<file path="config.mk">
export PLATFORM = asap7
export DESIGN_NAME = pri_enc8_3_seq
export DESIGN_NICKNAME = d
export VERILOG_FILES = /design/src/rtl/pri_enc8_3_seq.sv
export SDC_FILE = /design/constraint.sdc
export NUM_CORES = 1
export LEC_CHECK = 0
export BUFFER_PORTS_ARGS = -buffer_cell BUFx2_ASAP7_75t_R
export CAP_MARGIN = 20
export CORE_MARGIN = 2
export CORE_UTILIZATION = 45
export CORNER = BC
export CTS_BUF_LIST = BUFx4_ASAP7_75t_R
export CTS_CLUSTER_SIZE = 12
export DETAILED_ROUTE_END_ITERATION = 8
export HOLD_SLACK_MARGIN = 10.0
export PLACE_DENSITY = 0.68
export SLEW_MARGIN = 10
export SYNTH_ARGS = -nofsm -noshare
export SYNTH_HDL_FRONTEND = slang
export SYNTH_SLANG_ARGS = --single-unit
</file>
<file path="constraint.sdc">
# times in ps, capacitances in fF
create_clock -name CLK -period 250 [get_ports CLK]
set_input_delay 12.5 -clock CLK [delete_from_list [all_inputs] [get_ports CLK]]
set_output_delay 12.5 -clock CLK [all_outputs]
set_load 2 [all_outputs]
</file>
<file path="src/rtl/pri_enc8_3_seq.sv">
// pri_enc8_3_seq: sequenced 8-to-3 priority encoder with request latching and valid/ack handshake
module pri_enc8_3_seq (
   input  logic CLK,
   input  logic RST_N,
   input  logic R0,
   input  logic R1,
   input  logic R2,
   input  logic R3,
   input  logic R4,
   input  logic R5,
   input  logic R6,
   input  logic R7,
   input  logic EN,
   input  logic ACK,
   output logic Y0,
   output logic Y1,
   output logic Y2,
   output logic VALID,
   output logic PEND
);
   typedef enum logic {IDLE, GRANT} state_t;
   state_t state, state_nxt;
   logic [7:0] r, p, p_nxt, v, clr;
   logic [2:0] y, y_nxt, top;
   logic pend;
   logic start;
   assign r = {R7, R6, R5, R4, R3, R2, R1, R0};
   assign v = p | (EN ? r : 8'h00);
   assign start = (state == IDLE) && EN && (|v);
   always_comb begin
      top = 3'd0;
      for (int i = 0; i < 8; i++) top = v[i] ? i[2:0] : top;
   end
   always_ff @(posedge CLK or negedge RST_N)
      if (!RST_N) state <= IDLE;
      else state <= state_nxt;
   always_comb
      state_nxt = (state == IDLE) ? (start ? GRANT : IDLE) : (ACK ? IDLE : GRANT);
   // clear beats a same-cycle set of the granted bit
   always_comb begin
      clr = (state == GRANT && ACK) ? (8'h01 << y) : 8'h00;
      p_nxt = v & ~clr;
      y_nxt = start ? top : y;
   end
   always_ff @(posedge CLK or negedge RST_N)
      if (!RST_N) begin
         p <= 8'h00;
         y <= 3'd0;
         pend <= 1'b0;
      end else begin
         p <= p_nxt;
         y <= y_nxt;
         pend <= |p_nxt;
      end
   assign {Y2, Y1, Y0} = y;
   assign VALID = (state == GRANT);
   assign PEND = pend;
endmodule
</file>
==> results by stage, run 1 <==
Run status:
- The run finished with clean final reports.

Logic synthesis:
- Yosys instantiated no cell more often than INVx1.
- Sorting the synthesized cells by area gives the leading types as DFFASRHQNx1, OA21x2, AO21x1.
- The proportion of netlist area held by the largest area contributor is 0.437.
- The synthesized netlist contains 22 unique library cells.
- A synthesized cell averages around 0.13 um^2.
- The cell type contributing the most total cell area after synthesis is DFFASRHQNx1.
- In this run the cell area of the synthesized design comes to 11.3 um^2.
- The async set-reset flop share out of synthesis is 1.00.
- Counting flops and latches in the post-synthesis netlist gives 13.
- The number of warnings reported in the yosys synthesis log is 1.
- The dominant synthesized flop cell is DFFASRHQNx1.
- For this run, the register share of the synthesized area comes to 0.437.
- By count the netlist is led by INVx1, DFFASRHQNx1, OA21x2, AO21x1, OR3x1.
- The synthesized netlist cell count is 85.

Detailed routing:
- The number of antenna-violating nets in the routed design is 0.
- The average wire length per cell after detail routing is around 1.5 um.
- Using the TritonRoute via totals, the vias-per-cell ratio works out to 5.65.
- The starting DRC count in detailed routing is 12.
- The final routed wirelength across all metal layers is 245 um.
- The number of detailed-route iterations in the first pass is 2.
- The DRC violation count after routing is 0.
- Summing over every cut layer, the via total after detailed routing is 915.

Die:
- The effective utilization at floorplan is 0.500.
- The die covers 81.1 um^2.
- The floorplan core area is ~23 um^2.
- In this run the core area contains 17 standard-cell rows.
- The count of pins on the block boundary is 17.
- The die width is 9.00 um.
- In this run the vertical extent of the chip is 9.00 um.

Timing:
- Setup repair after global routing left no endpoint under its margin.
- Setup violations remaining at the end of the flow were counted as 0.
- The clock skew after layout is 1.21 ps.
- The hold violation total from the final report is 0.
- The smallest clock period supported by the final layout is computed as 172 ps.
- For the pin with the worst max-slew slack, the measured transition is approximately 52 ps.
- The maximum frequency from static timing analysis is 5.83 GHz.
- The max-slew headroom at the worst pin is 0.837.
- Setup total negative slack on the finished layout was measured at 0 ps.
- The worst hold slack across all endpoints is 13.8 ps.
- In the finished design, the share of the clock period the worst path needs comes to 0.686.
- The number of pins exceeding their max-slew limit in the final report is 0.

Clock tree:
- The library cell used as clock root buffer is BUFx4.
- The CTS tree is built.
- In this run the number of H-tree levels came out at 1.
- At the later pin of the worst-skew pair, clock insertion delay measures 36 ps.
- Buffers added to address setup during post-CTS repair amount to 0.
- The maximum root-to-sink buffer count is 2.
- TritonCTS created 3 clock buffers.
- The number of resized instances in the post-cts repair step is 0.
- The post-CTS clock slew at the launch and capture registers of the worst setup and hold paths is 12 ps.
- The number of clock sinks is 13.

Critical path:
- The critical-path cell with the highest stage delay is OR5x2.
- Grouping stages by cell kind, the critical path spends the most delay in simple AND/OR/NAND/NOR gates.
- The highest net fanout along the worst path is 4.
- The number of buffers and inverters on the critical path is 2.
- The endpoint arrival time on the critical path is roughly 200 ps.
- The worst setup path is launched from a flop.
- Traced cell by cell, the critical path runs through INVx1 > OR3x1 > OR5x2 > NAND2x2 > OAI21x1 > BUFx2.
- The critical path is of the reg2reg type.
- In this design, the stage delay of the slowest critical-path cell is 47 ps.
- The type of destination of the critical path is a flop.
- The required time of the critical path is roughly 280 ps.

Power and ir drop:
- The worst-case IR drop observed on VDD is 6.26 mV.
- The total power density per cell area is 14,700 nW/um^2.
- The leakage power is 0.00818 uW.

Layout:
- The final layout contains 141 nets.
- The area overhead of the layout relative to synthesis is 34.2%.
- The layout cell share with drive strength beyond 1 is 0.438.
- The number of antenna repair diodes is 0.
- The count of cells in the finished layout, fillers not included, comes to around 160.

Placed design:
- Port buffering added 16 buffers.
- The post-placement cell count is 144.
- The detailed placement HPWL is 194 um.
- The global placement routability congestion is 0.531.

GRT:
- The number of global-route vias before repair is between 800 and 900.
- The pin count of the biggest net entering global routing is 15.
- The first global-routing pass estimated 389 um of wire.
- The global-route congestion overflow total is 0.
- The total global routing track utilization is 0.0382.

Worst hold path:
- The worst hold-check path type is in2async.

Job:
- The tool flagged a number of max-cap violations equal to 0.
power by group:
| group | internal [uW] | switching, uW |
|---|---|---|
| Sequential | 83.8 | 12.3 |
| Clock | 38.0 | 25.1 |
| Combinational | 29.7 | 32.5 |
| Total | 152 | 70.0 |
worst paths after layout:
path,startpoint,endpoint,slack [ps],cells past startpoint
max,p[2],VALID,78,6
min,RST_N,p[2],14,4
max reg2reg,p[2],VALID,78,6
min reg2reg,y[2],y[2],48,1
max in group asynchronous,RST_N,y[0],226,4
min in group CLK,R0,p[0],15,4
through the flow:
stage               area [um^2]  utilization  total power, uW  setup WS [ps]
floorplan                  11.8            -              142           92.3
global placement           13.7        0.607              154           81.2
detailed placement         13.7        0.607              155           79.7
CTS                        15.1        0.670              222           80.3
global route               15.1        0.670              228           74.7
finish                     15.1        0.670              222           78.4
flip-flops by register name (all words and copies together) (netlist names):
| register | count |
|---|---|
| y | 3 |
| PEND | 1 |
| VALID | 1 |
| p | 8 |
routing by layer:
layer  GRT usage  vias to the layer above  wire (um)
M1             -                      362          -
M3        0.0728                       54        111
M5        0.0166                        0         11
M4        0.0195                       12         27
M7             0                        -          0
M6             0                        0          0
M2        0.0787                      487         95
worst register-to-register path, stage by stage, from the launching register on:
cell and delay [ps]:
DFFASRHQNx1 39, INVx1 12, OR3x1 26, OR5x2 47, NAND2x2 20, OAI21x1 11
BUFx2 15
cell type report:
cell class / instances / area (um^2)
Tap cell: 34 / 0.991
Multi-Input combinational cell: 52 / 5.31
Sequential cell: 13 / 4.93
Inverter: 16 / 0.729
Fill cell: 127 / 7.44
Timing Repair Buffer: 30 / 2.19
Tie cell: 13 / 0.569
Clock buffer: 4 / 0.408
placed cells by master, fill, tap and decap left out:
master | netlist | layout
DFFASRHQNx1 | 13 | 13
AND4x2 | 2 | 2
BUFx2 | 0 | 30
OA22x2 | 1 | 1
AOI22x1 | 1 | 1
OA21x2 | 11 | 11
OR4x1 | 3 | 3
TIEHIx1 | 1 | 13
AND2x2 | 2 | 2
BUFx4 | 0 | 4
AO21x1 | 8 | 8
OAI21x1 | 2 | 2
OR3x1 | 8 | 8
OA211x2 | 1 | 1
AOI21x1 | 4 | 4
NAND2x2 | 1 | 1
INVx1 | 14 | 14
OR2x2 | 1 | 1
INVx2 | 2 | 2
AND3x1 | 2 | 2
NAND2x1 | 3 | 3
OR5x2 | 1 | 1
NOR3x1 | 1 | 1
timing repair:
item / CTS / global route
endpoints found under the hold margin: 22 / 0
hold buffers: 14 / 0
endpoints found under the setup margin: 0 / 0
logic make-up (layout without fill, tap and decap cells):
| family | Yosys count | after routing | synth area share |
|---|---|---|---|
| compound gates | 28 | 28 | 0.260 |
| simple gates | 24 | 24 | 0.211 |
| buf+inv | 19 | 50 | 0.0880 |
| other cells | 1 | 13 | 0.00388 |
| flops | 13 | 13 | 0.437 |
Note: power is estimated with default switching activity, not from simulation.
==> inputs of run 2 (changes only) <==
==> constraint.sdc (replaced) <==
# times in ps, capacitances in fF
create_clock -name CLK -period 160 [get_ports CLK]
set_input_delay 8 -clock CLK [delete_from_list [all_inputs] [get_ports CLK]]
set_output_delay 8 -clock CLK [all_outputs]
set_load 2 [all_outputs]
==> results by stage, run 2 (synthesized netlist as in run 1, its figures left out) <==
Clock tree:
- The number of clock sinks was 13 (unchanged).
- The clock insertion delay at the later pin of the skew report came to 38 ps (was 36 ps).
- The CTS tree is built (unchanged).
- The post-CTS clock slew at the launch and capture registers of the worst setup and hold paths is 13 ps (was 12 ps).
- The number of H-tree branching levels is 1 (unchanged).
- The number of resized instances in the post-cts repair step came to 0 (unchanged).
- The library cell used as clock root buffer is BUFx4 (unchanged).
- The number of buffers added by the clock tree synthesis step was 3 (unchanged).
- The maximum root-to-sink buffer count came to 2 (unchanged).

Critical path:
- The type of origin of the critical path is a flop (unchanged).
- The highest net fanout along the worst path was 4 (unchanged).
- The peak per-stage delay on the critical path is 45 ps (was 47 ps).
- The endpoint arrival time on the critical path is 185 ps (was 205 ps).
- The gate family responsible for the most delay along the worst path is simple AND/OR/NAND/NOR gates (unchanged).
- The sum of buffers and inverters on the critical path is 1 (was 2).
- The critical-path cell with the highest stage delay is OR5x2 (unchanged).
- The register-to-register path setup slack is -1 ps (was 78 ps).
- The type of destination of the critical path is a flop (unchanged).
- The class of the most critical setup path is reg2reg (unchanged).
- The worst reg-to-reg path cell count is 5 (was 6).
- The capture point of the worst reg-to-reg path is y[0] (was VALID).
- The required time of the critical path is 184 ps (was 283 ps).
- Critical-path cell list: INVx1 > OR3x1 > OR5x2 > AND3x1 > AOI22x1 (was INVx1 > OR3x1 > OR5x2 > NAND2x2 > OAI21x1 > BUFx2).
- The origin of the critical flop-to-flop path is p[6] (was p[2]).

Power and ir drop:
- The total power density per cell area is 22,300 nW/um^2 (was 14,700 nW/um^2).
- The maximum VDD drop is 9.21 mV (was 6.26 mV).
- The overall power of the completed layout came to 367 uW (was 222 uW).
- The leakage power is 0.00954 uW (was 0.00818 uW).

Job:
- The number of maximum-capacitance constraint violations is 0 (unchanged).

Layout:
- The register ranked first by flip-flop count is p (unchanged).
- The most common cell after layout, fill and taps aside is BUFx2 (unchanged).
- The area overhead of the layout relative to synthesis was 45.7% (was 34.2%).
- The number of antenna repair diodes is 0 (unchanged).
- Most frequent cells in the layout: BUFx2, INVx1, DFFASRHQNx1, TIEHIx1, BUFx3 (was BUFx2, INVx1, DFFASRHQNx1, TIEHIx1, OA21x2).
- The post-route non-filler standard cell count came to 178 (was 162).
- Registers with the highest flip-flop counts: p x8, y x3 (unchanged).
- The final net count was 157 (was 141).
- The flip-flop count of the largest register, all copies and words added came to 8 (unchanged).
- The layout cell share with drive strength beyond 1 is 0.500 (was 0.438).

Timing:
- The clock skew after layout is 2.54 ps (was 1.21 ps).
- The number of pins exceeding their max-slew limit in the final report was 0 (unchanged).
- The transition at the pin with the smallest max-transition slack came to 44.7 ps (was 52.1 ps).
- The maximum frequency from static timing analysis is 6.21 GHz (was 5.83 GHz).
- The setup-violating endpoint count in the final report came to 2 (was 0).
- The hold violation total from the final report was 0 (unchanged).
- The aggregate negative setup slack is -1.84 ps (was 0 ps).
- RSZ-0062 raised after global routing: true (was false).
- The final cycle utilization of the critical path came to 1.01 (was 0.686).
- The max-slew headroom at the worst pin is 0.860 (was 0.837).
- The final critical-path setup slack is -1.08 ps (was 78.4 ps).
- The minimum period implied by the final worst setup slack is 161 ps (was 172 ps).

GRT:
- The global-route congestion overflow total came to 0 (unchanged).
- The total global routing track utilization came to 0.0412 (was 0.0382).
- The number of global-route vias before repair was 913 (was 867).
- The pin count of the biggest net entering global routing is 14 (was 15).
- The first-pass GRT wire length was 423 um (was 389 um).

Worst hold path:
- The worst hold-check path type was in2reg (was in2async).
- The cell count of the worst hold path is 4.
- In this run the most critical hold path is launched from R5.
- The worst hold path terminates at p[5].

Detailed routing:
- The final routed wirelength across all metal layers is 274 um (was 245 um).
- The starting DRC count in detailed routing is 17 (was 12).
- The total vias in the final route is 963 (was 915).
- The mean number of vias per cell is 5.41 (was 5.65).
- The DRC violation count after routing is 0 (unchanged).
- The number of detailed-route iterations in the first pass is 2 (unchanged).
- The number of antenna-violating nets in the routed design came to 0 (unchanged).
- The average wire length per cell after detail routing is 1.54 um (was 1.51 um).

Run status:
- Outcome: finished, violations left (was complete, no violations).
- The final reports fail on setup timing.

Die:
- The die width is 9.00 um (unchanged).
- The number of placement rows is 17 (unchanged).
- The effective utilization at floorplan was 0.500 (unchanged).
- The y dimension of the die was 9.00 um (unchanged).
- The floorplan core area came to 22.6 um^2 (unchanged).
- The count of pins on the block boundary was 17 (unchanged).
- The die footprint is 81.1 um^2 (unchanged).

Placed design:
- The post-placement cell count is 154 (was 144).
- The number of input and output port buffers inserted is 16 (unchanged).
- The detailed placement HPWL is 213 um (was 194 um).
- The global placement routability congestion is 0.545 (was 0.531).
run 2: cell count changes in the layout (fill, tap and decap cells not counted):
cell | before | now
INVx2 | 2 | 3
BUFx4 | 4 | 3
BUFx2 | 30 | 34
BUFx3 | 0 | 12
run 2: stage by stage:
stage / setup slack [ps] / utilization / cell area [um^2] / hold slack [ps]
floorplan: 2.32 / - / 11.8 / -8.90
global placement: 0.713 / 0.646 / 14.6 / 12.4
detailed placement: -1.40 / 0.646 / 14.6 / 12.6
CTS: 0.0507 / 0.724 / 16.3 / 10.5
global route: -4.91 / 0.728 / 16.4 / 11.3
finish: -1.08 / 0.728 / 16.4 / 10.6
run 2: worst max-delay path by stage:
stage / startpoint / depth (start not counted) / slack, ps / end
4_1_cts: p[6] / 5 / 0.05 / y[0]
3_3_place_gp: y[2] / 5 / 0.7 / PEND
6_report: p[6] / 5 / -1 / y[0]
2_1_floorplan: p[2] / 5 / 2 / y[2]
5_1_grt: p[6] / 5 / -5 / y[0]
3_5_place_dp: p[2] / 5 / -1 / y[2]
run 2: cell type report:
type | count | area (um^2)
fillers | 137 | 6.14
multi-input cells | 52 | 5.31
flip-flops and latches | 13 | 4.93
repair buffers | 46 | 3.53
well taps | 34 | 0.991
inverters | 16 | 0.729
tie cells | 13 | 0.569
clock buffers | 3 | 0.306
clock inverters | 1 | 0.0583
run 2: layer usage:
metal | track usage | part of all wire | vias to the layer above | wire length (um)
M7 | 0 | 0 | - | 0
M6 | 0 | 0 | 0 | 0
M5 | 0.00935 | 0.022 | 0 | 6
M4 | 0.0190 | 0.11 | 7 | 31
M3 | 0.0805 | 0.47 | 53 | 128
M2 | 0.0919 | 0.39 | 509 | 107
M1 | - | - | 394 | -
run 2: what timing repair did:
| action | in CTS | in global routing |
|---|---|---|
| endpoints found under the hold margin | 23 | 0 |
| pin swaps | 2 | 4 |
| hold buffers | 18 | 0 |
| setup buffers | 1 | 1 |
| endpoints found under the setup margin | 4 | 4 |
run 2: worst min-delay path, stage by stage:
cell,delay [ps]
BUFx2,11
BUFx2,14
AO21x1,14
OA21x2,13
run 2: report_power, final:
part	switching [uW]	internal, uW
Combinational	61.5	67.0
Clock	44.6	46.9
Sequential	15.9	131
Total	122	245
==> inputs of run 3 (changes only) <==
--- a/config.mk
+++ b/config.mk
@@ -5,6 +5,7 @@
 export SDC_FILE = /design/constraint.sdc
 export NUM_CORES = 1
 export LEC_CHECK = 0
+export ABC_AREA = 1
 export BUFFER_PORTS_ARGS = -buffer_cell BUFx2_ASAP7_75t_R
 export CAP_MARGIN = 20
 export CORE_MARGIN = 2
==> results by stage, run 3 <==
GRT:
- The total global routing track utilization is 0.0374 (was 0.0412).
- The pin count of the biggest net entering global routing is 14 (unchanged).
- The first-pass GRT wire length was 380 um (was 423 um).
- The global-route congestion overflow total came to 0 (unchanged).
- The number of global-route vias before repair is 896 (was 913).

Critical path:
- The required time of the critical path came to 184 ps (about the same).
- The peak per-stage delay on the critical path is 43 ps (was 45 ps).
- The worst reg-to-reg path cell count is 6 (was 5).
- The sum of buffers and inverters on the critical path is 0 (was 1).
- The type of destination of the critical path is a flop (unchanged).
- The capture point of the worst reg-to-reg path is y[0] (unchanged).
- The critical-path cell with the highest stage delay is DFFASRHQNx1 (was OR5x2).
- The gate family responsible for the most delay along the worst path is compound AO/OA/AOI/OAI gates (was simple AND/OR/NAND/NOR gates).
- The instance count on the critical path is 6 (was 5).
- The most prevalent standard cell on the critical path is OAI21x1.
- The endpoint arrival time on the critical path came to 175 ps (was 185 ps).
- Critical-path cell list: OAI21x1 > NOR2x1 > NAND2x2 > OAI21x1 > NAND2x1 > OAI21x1 (was INVx1 > OR3x1 > OR5x2 > AND3x1 > AOI22x1).
- The highest net fanout along the worst path was 7 (was 4).
- The critical path capture point is y[0] (unchanged).
- The class of the most critical setup path is reg2reg (unchanged).
- The type of origin of the critical path was a flop (unchanged).
- The register-to-register path setup slack is 9 ps (was -1 ps).
- The launching element of the worst setup path is p[7] (was p[6]).
- The origin of the critical flop-to-flop path is p[7] (was p[6]).

Placed design:
- The number of input and output port buffers inserted is 16 (unchanged).
- The global placement routability congestion came to 0.514 (was 0.545).
- The detailed placement HPWL is 184 um (was 213 um).
- The post-placement setup slack was 9.44 ps (was -1.40 ps).

Clock tree:
- The total of hold buffers inserted after clock tree synthesis was 15 (was 18).
- The setup fix buffers added after clock tree synthesis came to 0 (was 1).
- The number of buffers added by the clock tree synthesis step is 3 (unchanged).
- The clock insertion delay at the later pin of the skew report came to 37 ps (was 38 ps).
- The maximum root-to-sink buffer count is 2 (unchanged).
- The number of clock sinks is 13 (unchanged).
- The number of H-tree branching levels is 1 (unchanged).
- The CTS tree is built (unchanged).
- The library cell used as clock root buffer is BUFx4 (unchanged).
- The post-CTS clock slew at the launch and capture registers of the worst setup and hold paths is 13 ps (about the same).
- The number of resized instances in the post-cts repair step was 0 (unchanged).

Timing:
- The hold violation total from the final report is 0 (unchanged).
- The maximum frequency from static timing analysis came to 6.62 GHz (was 6.21 GHz).
- The minimum period implied by the final worst setup slack was 151 ps (was 161 ps).
- The transition at the pin with the smallest max-transition slack came to 57.6 ps (was 44.7 ps).
- The final cycle utilization of the critical path is 0.943 (was 1.01).
- The aggregate negative setup slack was 0 ps (was -1.84 ps).
- The setup-violating endpoint count in the final report was 0 (was 2).
- RSZ-0062 raised after global routing: false (was true).
- The number of pins exceeding their max-slew limit in the final report was 0 (unchanged).
- The max-slew headroom at the worst pin was 0.820 (was 0.860).
- The clock skew after layout is 1.25 ps (was 2.54 ps).
- The final critical-path setup slack is 9.04 ps (was -1.08 ps).

Detailed routing:
- The detailed-routed wire length on M4 came to 23 um (was 31 um).
- The detailed-routed wire length on M3 is 98 um (was 128 um).
- The number of antenna-violating nets in the routed design was 0 (unchanged).
- The final routed wirelength across all metal layers came to 220 um (was 274 um).
- The total vias in the final route is 847 (was 963).
- The starting DRC count in detailed routing is 10 (was 17).
- The number of detailed-route iterations in the first pass is 2 (unchanged).
- The mean number of vias per cell is 4.71 (was 5.41).
- The wire length the detailed router placed on M2 came to 82 um (was 107 um).
- The average wire length per cell after detail routing is 1.22 um (was 1.54 um).
- The DRC violation count after routing was 0 (unchanged).

Layout:
- The number of antenna repair diodes is 0 (unchanged).
- Registers with the highest flip-flop counts: p x8, y x3 (unchanged).
- The most common cell after layout, fill and taps aside is INVx1 (was BUFx2).
- The final net count was 157 (unchanged).
- The flip-flop count of the largest register, all copies and words added is 8 (unchanged).
- The area overhead of the layout relative to synthesis is 37.4% (was 45.7%).
- Most frequent cells in the layout: INVx1, BUFx2, OAI21x1, DFFASRHQNx1, TIEHIx1 (was BUFx2, INVx1, DFFASRHQNx1, TIEHIx1, BUFx3).
- The layout cell share with drive strength beyond 1 is 0.306 (was 0.500).
- The register ranked first by flip-flop count is p (unchanged).
- The fraction of the core area covered by cells at the end of the flow came to 0.652 (was 0.728).
- The number of fillers in the final layout is 153 (was 137).

Die:
- The floorplan core area is 24.4 um^2 (was 22.6 um^2).
- The y dimension of the die is 9.08 um (was 9.00 um).
- The die width is 9.08 um (was 9.00 um).
- The number of placement rows is 18 (was 17).
- The effective utilization at floorplan is 0.475 (was 0.500).
- The count of pins on the block boundary is 17 (unchanged).
- The die footprint is 82.4 um^2 (was 81.1 um^2).

Logic synthesis:
- The area of the mapped netlist is 11.6 um^2 (was 11.3 um^2).
- The synthesized netlist cell count is 96 (was 85).
- The mean post-synth cell area is 0.121 um^2 (was 0.133 um^2).
- The proportion of netlist area held by the largest area contributor is 0.425 (was 0.437).
- The number of distinct library cell variants in the gate-level netlist after synthesis is 14 (was 22).
- The number of warnings reported in the yosys synthesis log is 1 (unchanged).
- The cell type contributing the most total cell area after synthesis is DFFASRHQNx1 (unchanged).
- The async set-reset flop share out of synthesis is 1.00 (unchanged).
- The most frequently used cell type in the post-synthesis netlist is INVx1 (unchanged).
- The number of synthesized register bits came to 13 (unchanged).
- Top post-synthesis cells by area: DFFASRHQNx1, OAI21x1, INVx1 (was DFFASRHQNx1, OA21x2, AO21x1).
- The dominant synthesized flop cell is DFFASRHQNx1 (unchanged).
- The share of synthesized area occupied by flip-flops and latches is 0.425 (was 0.437).
- Most used standard cells in the synthesized netlist: INVx1, OAI21x1, DFFASRHQNx1, NAND2x1, NOR2x1 (was INVx1, DFFASRHQNx1, OA21x2, AO21x1, OR3x1).

Power and ir drop:
- The maximum VDD drop came to 9.11 mV (was 9.21 mV).
- The total power density per cell area is 25,700 nW/um^2 (was 22,300 nW/um^2).
- The leakage power is 0.00760 uW (was 0.00954 uW).

Run status:
- Outcome: complete, no violations (was finished, violations left).

Job:
- The number of maximum-capacitance constraint violations is 0 (unchanged).

Worst hold path:
- The worst hold-check path type is in2reg (unchanged).
==> run 3: changes by cell type after synthesis, sizes merged, moves of 2 or more <==
cell,before,now
INV,16,33
OAI21,2,17
OA21,11,1
NOR2,0,9
OR3,8,0
NAND2,4,10
AO21,8,5
BUF,3,0
OR4,3,0
AND4,2,0
==> run 3: worst reg2reg max path, stage delays in order, from the launching register on <==
cell and delay, ps:
DFFASRHQNx1 43, OAI21x1 16, NOR2x1 18, NAND2x2 10
OAI21x1 30, NAND2x1 15, OAI21x1 7
==> run 3: cells by family after synthesis <==
group / Yosys count / synth area share
AO/OA/AOI/OAI: 26 / 0.248
buffers and inverters: 33 / 0.130
flip-flops: 13 / 0.425
other: 1 / 0.00377
AND/OR/NAND/NOR: 23 / 0.194
==> run 3: through the flow <==
step / total power, uW / hold WS [ps] / instance area (um^2) / instances
CTS: 412 / 10.6 / 15.9 / 180
detailed placement: 302 / 12.5 / 14.4 / 161
global placement: 299 / 12.6 / 14.4 / 161
global route: 425 / 12.4 / 15.9 / 180
floorplan: 269 / -8.90 / 12.1 / 108
finish: 410 / 10.6 / 15.9 / 180
==> run 3: how the worst min path moves through the flow <==
stage	from	endpoint	slack [ps]	cells past startpoint
floorplan	RST_N	PEND	-9	0
global placement	RST_N	p[4]	13	1
detailed placement	RST_N	p[5]	13	1
CTS	EN	y[0]	11	4
global route	EN	y[0]	12	4
finish	EN	y[0]	11	4
==> run 3: cell type report <==
type | instances | area (um^2) | share of cell area
clock buffer | 4 | 0.408 | 0.0256
inverter | 33 | 1.50 | 0.0943
multi-input combinational | 49 | 5.12 | 0.321
sequential | 13 | 4.93 | 0.310
tap | 36 | 1.05 | 0.0659
tie | 13 | 0.569 | 0.0357
timing repair buffer | 32 | 2.35 | 0.147
==> run 3: report_power, final <==
group | switching (uW) | internal (uW)
logic | 90.5 | 56.9
clock network | 41.6 | 59.5
registers | 16.8 | 145
==> run 3: per-layer routing <==
metal  GRT usage  part of all wire  vias up
M1             -                 -      364
M2        0.0704              0.37      442
M3        0.0701              0.45       30
M4        0.0219              0.10       11
M5        0.0222             0.068        0
M6             0                 0        0
M7             0                 0        -
